File: src/rtl/byte_unit_pkg.sv
// Shared constants and state encoding for the byte-serial program loader.
package byte_unit_pkg;

   localparam int INSTR_W  = 21;
   localparam int ADDR_W   = 8;
   localparam int ROM_SIZE = 256;

   localparam logic [INSTR_W-1:0] END_MARKER = 21'h1FFFFF;
   localparam logic [INSTR_W-1:0] NOP_INSTR  = 21'h00000F;

   typedef enum logic [2:0] {
      IDLE,
      BYTE0,
      BYTE1,
      BYTE2,
      WRITE,
      DONE,
      ERROR
   } loader_state_e;

endpackage

File: src/rtl/program_loader.sv
// Assembles 3-byte little-endian instructions from a byte stream and writes
// them to instruction memory, holding the CPU in suspend while loading.
module program_loader #(
   parameter int ADDR_W   = byte_unit_pkg::ADDR_W,
   parameter int INSTR_W  = byte_unit_pkg::INSTR_W,
   parameter int ROM_SIZE = byte_unit_pkg::ROM_SIZE
) (
   input  logic               clk,
   input  logic               rst,
   input  logic               load_start,
   input  logic [7:0]         byte_in,
   input  logic               byte_valid,
   output logic               byte_ready,
   output logic               wr_en,
   output logic [ADDR_W-1:0]  wr_address,
   output logic [INSTR_W-1:0] wr_data,
   output logic               suspend_cpu,
   output logic               load_done,
   output logic               load_error,
   output logic [ADDR_W:0]    instr_count
);

   import byte_unit_pkg::*;

   localparam int HI_BITS = INSTR_W - 16;
   localparam logic [INSTR_W-1:0] MARKER    = INSTR_W'(END_MARKER);
   localparam logic [ADDR_W-1:0]  LAST_ADDR = ADDR_W'(ROM_SIZE - 1);

   loader_state_e      state_q, state_d;
   logic [7:0]         b0_q, b0_d;
   logic [7:0]         b1_q, b1_d;
   logic [ADDR_W-1:0]  addr_q, addr_d;
   logic [ADDR_W:0]    count_q, count_d;
   logic [INSTR_W-1:0] data_q, data_d;
   logic               wr_en_q, wr_en_d;
   logic               suspend_q, suspend_d;
   logic               done_q, done_d;
   logic               error_q, error_d;
   logic               xfer;
   logic               pad_bad;

   assign byte_ready = (state_q == BYTE0) || (state_q == BYTE1) || (state_q == BYTE2);
   assign xfer       = byte_ready && byte_valid;
   assign pad_bad    = (byte_in >> HI_BITS) != 8'd0;

   // Next-state and registered-output logic; the write strobe is raised on the
   // BYTE2 transfer so it is visible for exactly the WRITE cycle.
   always_comb begin
      state_d   = state_q;
      b0_d      = b0_q;
      b1_d      = b1_q;
      addr_d    = addr_q;
      count_d   = count_q;
      data_d    = data_q;
      wr_en_d   = 1'b0;
      suspend_d = suspend_q;
      done_d    = done_q;
      error_d   = error_q;
      unique case (state_q)
         IDLE, DONE, ERROR: begin
            if (load_start) begin
               state_d   = BYTE0;
               addr_d    = '0;
               count_d   = '0;
               done_d    = 1'b0;
               error_d   = 1'b0;
               suspend_d = 1'b1;
            end
         end
         BYTE0: begin
            if (xfer) begin
               b0_d    = byte_in;
               state_d = BYTE1;
            end
         end
         BYTE1: begin
            if (xfer) begin
               b1_d    = byte_in;
               state_d = BYTE2;
            end
         end
         BYTE2: begin
            if (xfer) begin
               if (pad_bad) begin
                  state_d = ERROR;
                  error_d = 1'b1;
               end else begin
                  data_d  = {byte_in[HI_BITS-1:0], b1_q, b0_q};
                  wr_en_d = 1'b1;
                  state_d = WRITE;
               end
            end
         end
         WRITE: begin
            count_d = count_q + (ADDR_W+1)'(1);
            if (data_q == MARKER) begin
               state_d   = DONE;
               done_d    = 1'b1;
               suspend_d = 1'b0;
            end else if (addr_q == LAST_ADDR) begin
               // No room left for the end marker: treat as overflow.
               state_d = ERROR;
               error_d = 1'b1;
            end else begin
               addr_d  = addr_q + ADDR_W'(1);
               state_d = BYTE0;
            end
         end
         default: state_d = IDLE;
      endcase
   end

   // All state clears on reset so every output reads zero immediately.
   always_ff @(posedge clk or posedge rst) begin
      if (rst) begin
         state_q   <= IDLE;
         b0_q      <= '0;
         b1_q      <= '0;
         addr_q    <= '0;
         count_q   <= '0;
         data_q    <= '0;
         wr_en_q   <= 1'b0;
         suspend_q <= 1'b0;
         done_q    <= 1'b0;
         error_q   <= 1'b0;
      end else begin
         state_q   <= state_d;
         b0_q      <= b0_d;
         b1_q      <= b1_d;
         addr_q    <= addr_d;
         count_q   <= count_d;
         data_q    <= data_d;
         wr_en_q   <= wr_en_d;
         suspend_q <= suspend_d;
         done_q    <= done_d;
         error_q   <= error_d;
      end
   end

   assign wr_en       = wr_en_q;
   assign wr_address  = addr_q;
   assign wr_data     = data_q;
   assign suspend_cpu = suspend_q;
   assign load_done   = done_q;
   assign load_error  = error_q;
   assign instr_count = count_q;

endmodule

File: config.mk
export PLATFORM = ihp-sg13g2
export DESIGN_NAME = program_loader
export DESIGN_NICKNAME = d
export VERILOG_FILES = /design/src/rtl/byte_unit_pkg.sv /design/src/rtl/program_loader.sv
export SDC_FILE = /design/constraint.sdc
export NUM_CORES = 1
export LEC_CHECK = 0
export ABC_AREA = 1
export BUFFER_PORTS_ARGS = -buffer_cell sg13g2_buf_1
export CORE_UTILIZATION = 55
export CTS_CLUSTER_DIAMETER = 100
export CTS_CLUSTER_SIZE = 6
export DETAILED_ROUTE_END_ITERATION = 12
export GPL_TIMING_DRIVEN = 0
export PLACE_DENSITY = 0.88
export SETUP_SLACK_MARGIN = 0.4
export SYNTH_ARGS = -nofsm -noshare
export SYNTH_HDL_FRONTEND = slang
export SYNTH_SLANG_ARGS = --single-unit
export TNS_END_PERCENT = 50
File: constraint.sdc
create_clock -name clk -period 1.95 [get_ports clk]
set_input_delay 0.0975 -clock clk [delete_from_list [all_inputs] [get_ports clk]]
set_output_delay 0.0975 -clock clk [all_outputs]
set_load 0.03 [all_outputs]
==> impl_metrics.tcl, run 1 <==
set metrics [dict create \
    outcome "finished, violations left" \
    violations "fanout limit" \
    worstSetupPathType "reg2reg" \
    synth_area_leader_cell "dfrbpq_1" \
    gp_congestion 0.498 \
    setup_violations 0 \
    synth_top_area_share_pct 58.1 \
    synth-simple-area-share_pct 23.8 \
    grt_usage_pct 8.04 \
    startpoint_type "flip-flop" \
    place_ws_ns 0.315 \
    design_area_um2 6180 \
    fin_ws_ns 0.482 \
    synth.net_count 318 \
    netlist_instances 306 \
    grt_pass1_vias 2475 \
    n_antenna_cell 0 \
    clk_transition_reported_paths_ns 0.03 \
    die-height_um 132 \
    grt_max_degree 17 \
    dr.pass1.iters 4 \
    io_pins 55 \
    crit_path_end_kind "flip-flop" \
    hpwl_mm 7.41 \
    leakage_nw 220 \
    floorplan.rows 25 \
    synth_cell_types 25 \
    period_share_pct 75.3 \
    drtIter0Drc 253 \
    synth_area_leaders "dfrbpq_1, nand2_1, mux2_1" \
    netlist_area_um2 5140 \
    synth_most_common_cell "nand2_1" \
    worst_ep_arrival_time_ns 1.68 \
    routed_wl_mm 9.69 \
    slew_viol_final 0 \
    fanout_violations 1 \
    path_cells "o21ai_1 > buf_1 > inv_2 > nor2b_2 > nand2_2 > inv_4 > buf_2 > buf_1 > nand4_1 > nand2_1" \
    tapCellCount 0 \
    stdcell_count 404 \
    antenna_found_initial 0 \
    path_max_fanout 8 \
    nFillCells 419 \
    hold_path.class "in2reg" \
    viasPerCell 5.97 \
    drc_errors 0 \
    die_w_um 132 \
    wire_per_inst_um 24.0 \
    cts_made_buffers 17 \
    synth_mux_area_share_pct 5.64 \
    synth_compound_area_share_pct 6.31 \
    max_stage_delay_ns 0.24 \
    critical_path.top_delay_family "buffers and inverters" \
    cts_root_buf "buf_4" \
    power.density_nw_per_um2 729 \
    synthFlopType "dfrbpq_1" \
    slowest_stage "dfrbpq_1" \
    cp_num_buf_inv 5 \
    core_area_um2 9070 \
    final_nets 415 \
    overflow 0 \
    hold_violations 0 \
    synth_common_cells "nand2_1, dfrbpq_1, inv_1, nor2_1, o21ai_1" \
    area_growth_pct 20.2 \
    yosysSeqAreaShare_pct 58.1 \
    drv_cap 0 \
    min_period_ns 1.47 \
    dieArea_um2 17300 \
    grt_pass1_wl_mm 15.5 \
    wl_metal3_mm 4.19 \
    port_buffers 54 \
    slew_headroom_pct 88.8 \
    skew_ns 0.00225 \
    cts-htree-levels 4 \
    tns_ns 0 \
    cts_tree "done" \
    wl_metal2_mm 5.27 \
    cts_buffer_depth 2 \
    dp_cells 378 \
    place_area_um2 5670 \
    seqCellArea_um2 2990 \
    yosys_warnings 1 \
    synthXorXnorAreaFrac_pct 0.847 \
    clkLatencyLatePin_ns 0.33 \
    routed.top_layer "Metal4" \
    clock_sinks 61 \
    drive_gt1_share_pct 9.65 \
    dr_wl_metal4_um 237 \
    ys_ff_latch 61 \
    synth_comb_area_leader "simple AND/OR/NAND/NOR gates" \
    fmax_mhz 681 \
    worst_path_most_repeated_cell "buf_1" \
    syn_area_per_cell_um2 16.8 \
    rsz0062_at_grt "true" \
    required_ns 2.16 \
    start_util_pct 56.7 \
    vdd_drop_max_uv 6190 \
    power_mw 4.51 \
    multi_input_area_um2 1900 \
    vias 2412 \
    worst_pin_slew_ns 0.282 \
    ant_nets 0 \
]
## state kept, by name (all words and copies together) (netlist names)
register and flops:
wr_en 1, state_q 3, suspend_cpu 1, load_done 1, load_error 1, instr_count 9
b1_q 8, wr_address 8, wr_data 21, b0_q 8
## worst paths after layout
kind                             from            end  slack, ns  cells past startpoint
min reg2reg                   b0_q[3]        b0_q[3]       0.29                      2
min in group asynchronous         rst     wr_data[7]       0.21                      4
max in group asynchronous         rst  wr_address[4]       1.36                      5
max                        state_q[0]  wr_address[2]       0.48                     10
max reg2reg                state_q[0]  wr_address[2]       0.48                     10
min                        byte_in[0]        b1_q[0]       0.01                      3
## power breakdown
| group | internal, mW | switching [mW] | total [mW] |
|---|---|---|---|
| logic | 0.366 | 0.690 | 1.06 |
| clock network | 0.621 | 0.341 | 0.962 |
| registers | 2.28 | 0.208 | 2.49 |
## timing repair
item / in CTS / in global routing
setup buffers: 1 / 0
endpoints found under the hold margin: 10 / 0
gates cloned: 0 / 0
setup endpoints to repair: 12 / 13
pin swaps: 1 / 1
gates resized for setup: 2 / 2
hold buffers: 5 / 0
## cells in the final DEF (no fill, tap or decap), types with 3 or more instances in the layout
cell type,synthesis,routed
mux2_1,16,16
buf_1,3,74
buf_4,2,3
nor3_1,14,14
xnor2_1,3,3
inv_2,4,4
buf_2,3,5
dlygate4sd3_1,0,5
buf_8,0,16
a21oi_1,9,9
nand2_1,75,74
nand4_1,8,8
nand2_2,2,3
nand3_1,15,15
inv_1,28,31
dfrbpq_1,61,61
o21ai_1,24,24
nor2_1,26,26
## per-stage QoR
step                      utilization (%)  hold slack, ns
after floorplan                         -           0.222
after global placement               61.0           0.279
after detailed placement             62.5           0.286
after CTS                            68.1        0.000781
after global routing                 68.1         0.00615
final                                68.1         0.00958
## metal layers
layer / track usage, % / vias to the layer above
Metal4: 0 / 0
Metal3: 12.5 / 51
Metal1: - / 1248
Metal2: 20.6 / 1113
Metal5: 0 / -
## kinds of logic after synthesis
kind of cell              count (synthesis)
AOI/OAI and AO/OA                        35
and+or+nand+nor                         150
muxes                                    16
buffers and inverters                    41
xor gates and xnor gates                  3
DFF                                      61
## tightest hold or removal path: cells and delay by family
family	cells	cell delay, ns
buf+inv	2	0.13
compound gates	1	0.07
## cell type report
class	instances	area share [%]
Clock inverter	3	0.264
Buffer	8	1.26
Multi-Input combinational cell	204	30.7
Timing Repair Buffer	78	9.95
Sequential cell	61	48.3
Inverter	33	3.11
Clock buffer	17	6.34
Note: power is estimated with default switching activity, not from simulation.
==> run 2, diff against run 1 <==
Clock period 1.95 ns to 1.4 ns, I/O delays scaled along.
==> impl_metrics.tcl, run 2 (same netlist as run 1, synthesis figures left out) <==
set metrics [dict create \
    outcome "finished, violations left" \
    violations "fanout limit, setup timing" \
    place_ws_ns -0.241 \
    period_share_pct 100 \
    layout_commonest_cell "buf_1" \
    dp_cells 377 \
    area_growth_pct 47.0 \
    grt_pass1_vias 2860 \
    stdcell_count 488 \
    slew_viol_final 0 \
    drtIter0Drc 422 \
    grt_max_degree 17 \
    power.density_nw_per_um2 978 \
    clock_sinks 61 \
    path_max_fanout 7 \
    required_ns 1.58 \
    final_nets 499 \
    dieArea_um2 17300 \
    cts_root_buf "buf_4" \
    drive_gt1_share_pct 24.2 \
    n_antenna_cell 0 \
    ff2ff_path_depth 10 \
    rsz0062_at_grt "true" \
    grt_usage_pct 10.4 \
    floorplan.rows 25 \
    worst_pin_slew_ns 0.260 \
    hold_depth 4 \
    port_buffers 54 \
    worstSetupPathType "reg2reg" \
    cts_buffer_depth 2 \
    routed_wl_mm 16.3 \
    overflow 0 \
    io_pins 55 \
    nFillCells 269 \
    leakage_nw 173 \
    tapCellCount 0 \
    fin_ws_ns -0.00650 \
    holdWs_ns 0.0586 \
    clk_transition_reported_paths_ns 0.03 \
    fmax_mhz 711 \
    dr.pass1.iters 5 \
    gp_congestion 0.502 \
    min_period_ns 1.41 \
    cts_made_buffers 17 \
    vdd_drop_max_uv 8970 \
    final_core_util_pct 83.4 \
    grt_pass1_wl_mm 19.8 \
    viasPerCell 6.85 \
    startpoint_type "flip-flop" \
    crit_path_end_kind "flip-flop" \
    hold_path.class "in2reg" \
    die-height_um 132 \
    cts_tree "done" \
    ant_nets 0 \
    largest_reg_flops 21 \
    vias 3343 \
    hpwl_mm 7.33 \
    fanout_violations 1 \
    skew_ns 0.00668 \
    drv_cap 0 \
    antenna_found_initial 0 \
    start_util_pct 56.7 \
    wire_per_inst_um 33.4 \
    slew_headroom_pct 89.6 \
    clkLatencyLatePin_ns 0.33 \
    core_area_um2 9070 \
    worst_ep_arrival_time_ns 1.58 \
    cts-htree-levels 4 \
    die_w_um 132 \
    setup_violations 1 \
    drc_errors 0 \
    final_cell_mix "buf_1, nand2_1, dfrbpq_1" \
    hold_violations 0 \
]
-- run 2: critical path, cell delays in order, from the launching register on --
cell and delay, ns:
dfrbpq_2 0.25, buf_2 0.11, xnor2_1 0.10, nand2_1 0.10, nand3_1 0.08, nand2_2 0.14, buf_8 0.12, buf_8 0.07
nor3_2 0.09, nor2_1 0.07, nor3_1 0.13
-- run 2: power breakdown --
part	internal (mW)	switching (mW)
registers	3.21	0.369
logic	1.02	1.41
clock network	0.866	0.528
total	5.09	2.31
-- run 2: repair_timing --
item,4_1_cts,5_1_grt
endpoints found under the hold margin,20,0
setup buffers,51,32
setup endpoints to repair,62,62
hold buffers,8,0
resized for setup,75,43
pin swaps,23,22
-- run 2: final cells by class --
| class | count | area (um^2) | area share (%) |
|---|---|---|---|
| flip-flops and latches | 61 | 3010 | 39.8 |
| inverters | 33 | 205 | 2.71 |
| clock buffers | 17 | 392 | 5.18 |
| clock inverters | 3 | 16.3 | 0.216 |
| repair buffers | 162 | 1700 | 22.5 |
| multi-input cells | 204 | 2050 | 27.1 |
| plain buffers | 8 | 189 | 2.50 |
-- run 2: routing by layer --
metal	GRT usage, %	wire length [um]
Metal5	0	25
Metal3	14.6	6180
Metal2	28.1	8130
Metal4	0.871	1980
-- run 2: worst paths after layout --
path	startpoint	slack, ns	endpoint
worst max-delay path	state_q[0]	-0.007	instr_count[2]
worst max register to register	state_q[0]	-0.007	instr_count[2]
max in group asynchronous	rst	0.79	b0_q[3]
min in group asynchronous	rst	0.26	instr_count[8]
worst min-delay path	byte_valid	0.06	b1_q[5]
worst min register to register	b0_q[1]	0.31	b0_q[1]
-- run 2: through the flow --
stage	setup TNS, ns	area, um^2	power (mW)
3_5_place_dp	-2.69	5660	4.92
2_1_floorplan	0	5150	4.44
4_1_cts	0	7060	6.73
6_report	-0.00650	7560	7.40
3_3_place_gp	0	5540	4.82
5_1_grt	-0.201	7560	7.64
==> run 3, diff against run 2 <==
Settings changed: CORE_UTILIZATION 55 to 49, PLACE_DENSITY 0.88 to 0.8.
Clock period 1.4 ns to 1.5 ns, I/O delays scaled along.
==> impl_metrics.tcl, run 3 (same netlist as run 1, synthesis figures left out) <==
set metrics [dict create \
    ant_nets 0 \
    clk_transition_reported_paths_ns 0.03 \
    hpwl_mm 7.33 \
    rsz0062_at_grt "true" \
    hold_violations 0 \
    rr_startpoint "instr_count[1]" \
    required_ns 1.71 \
    wire_per_inst_um 29.6 \
    grt_util_metal2_pct 21.7 \
    routed_wl_mm 13.9 \
    r2r-end "instr_count[8]" \
    whs_endpoint "b0_q[2]" \
    outcome "finished, violations left" \
    clkLatencyLatePin_ns 0.33 \
    grt.metal4_usage_pct 0.439 \
    min_period_ns 1.25 \
    fin_ws_ns 0.247 \
    drc_errors 0 \
    grt_max_degree 17 \
    metal3_usage_pct 12.2 \
    startpoint_type "flip-flop" \
    setup_violations 0 \
    overflow 0 \
    cts-htree-levels 4 \
    final_cell_mix "buf_1, nand2_1, dfrbpq_1" \
    fmax_mhz 798 \
    drtIter0Drc 226 \
    viasPerCell 6.41 \
    worstSetupPathType "reg2reg" \
    power.density_nw_per_um2 924 \
    grt_pass1_vias 2644 \
    leakage_nw 241 \
    vdd_drop_max_uv 12100 \
    grt_usage_pct 8.26 \
    skew_ns 0.00673 \
    port_buffers 54 \
    hold_path.class "in2reg" \
    crit_path_end_kind "flip-flop" \
    final_nets 482 \
    layout_commonest_cell "buf_1" \
    worst_ep_arrival_time_ns 1.47 \
    die-height_um 137 \
    slew_viol_final 0 \
    drv_cap 0 \
    core_area_um2 10000 \
    drive_gt1_share_pct 24.6 \
    cts_tree "done" \
    final_core_util_pct 71.2 \
    place_area_um2 5670 \
    start_util_pct 51.4 \
    dieArea_um2 18900 \
    grt-busiest-layer "Metal2" \
    cts_buffer_depth 2 \
    tapCellCount 0 \
    gp_congestion 0.496 \
    io_pins 55 \
    floorplan.rows 26 \
    fanout_violations 1 \
    grt_pass1_wl_mm 17.5 \
    area_growth_pct 38.5 \
    n_antenna_cell 0 \
    place_ws_ns -0.171 \
    worstHoldStart "byte_in[2]" \
    period_share_pct 83.5 \
    slew_headroom_pct 89.4 \
    design_area_um2 7120 \
    cts_root_buf "buf_4" \
    antenna_found_initial 0 \
    violations "fanout limit" \
    path_max_fanout 4 \
    hold_depth 3 \
    ff2ff_path_depth 8 \
    die_w_um 137 \
    worst_pin_slew_ns 0.267 \
    dr.pass1.iters 5 \
    cts_made_buffers 17 \
    r2r_slack_ns 0.25 \
    largest_reg_flops 21 \
    clock_sinks 61 \
    critPathLaunch "instr_count[1]" \
    vias 3019 \
]
## run 3: cell types whose count changed in the layout (fill, tap and decap cells not counted), moves of 2 or more
cell / previous run / this run
buf_16: 8 / 2
inv_1: 30 / 28
nand2_2: 24 / 28
nand2_1: 53 / 49
nor2_2: 7 / 10
dfrbpq_1: 49 / 47
dfrbpq_2: 12 / 14
nor2_1: 20 / 17
buf_8: 31 / 24
buf_1: 124 / 120
## run 3: area by class of cell
cell class,instances,area (um^2)
Timing Repair Buffer,145,1320
Clock inverter,3,16.3
Sequential cell,61,3010
Fill cell,402,2880
Inverter,33,212
Clock buffer,17,392
Buffer,8,105
Multi-Input combinational cell,204,2070
## run 3: metrics by stage
stage / hold slack [ns] / TNS [ns] / power [mW] / instances
floorplan: 0.199 / 0 / 4.14 / 306
global placement: 0.278 / 0 / 4.51 / 360
detailed placement: 0.282 / -1.29 / 4.60 / 378
CTS: 0.0139 / 0 / 6.11 / 440
global route: 0.0230 / 0 / 6.85 / 471
finish: 0.0119 / 0 / 6.58 / 471
## run 3: per-layer routing
layer	wire [um]	part of all wire, %
Metal5	1	0.0072
Metal4	1590	11
Metal3	5300	38
Metal2	7040	51
## run 3: where the power goes
part           switching, mW  total, mW  internal, mW
clock network          0.474       1.28         0.807
logic                   1.21       2.04         0.833
registers              0.273       3.26          2.99
## run 3: repair_timing
action	CTS	global route
setup buffers	35	31
hold buffers	7	0
resized for setup	38	63
endpoints found under the setup margin	60	54
hold endpoints to repair	18	0
pin swaps	17	26
## run 3: worst max path at each step
stage	endpoint	slack, ns	cells after the start
2_1_floorplan	wr_address[0]	0.26	9
3_3_place_gp	wr_address[0]	0.14	9
3_5_place_dp	wr_data[1]	-0.17	8
4_1_cts	instr_count[5]	0.35	9
5_1_grt	instr_count[2]	0.16	8
6_report	instr_count[8]	0.25	8
## run 3: worst max-delay path, cell delays in order (launching register included)
cell,delay [ns]
dfrbpq_2,0.21
nand3_1,0.11
nor2b_1,0.10
nand3_1,0.19
nor2_2,0.14
nand2_2,0.10
xnor2_1,0.14
nand2_2,0.10
nand2_2,0.04
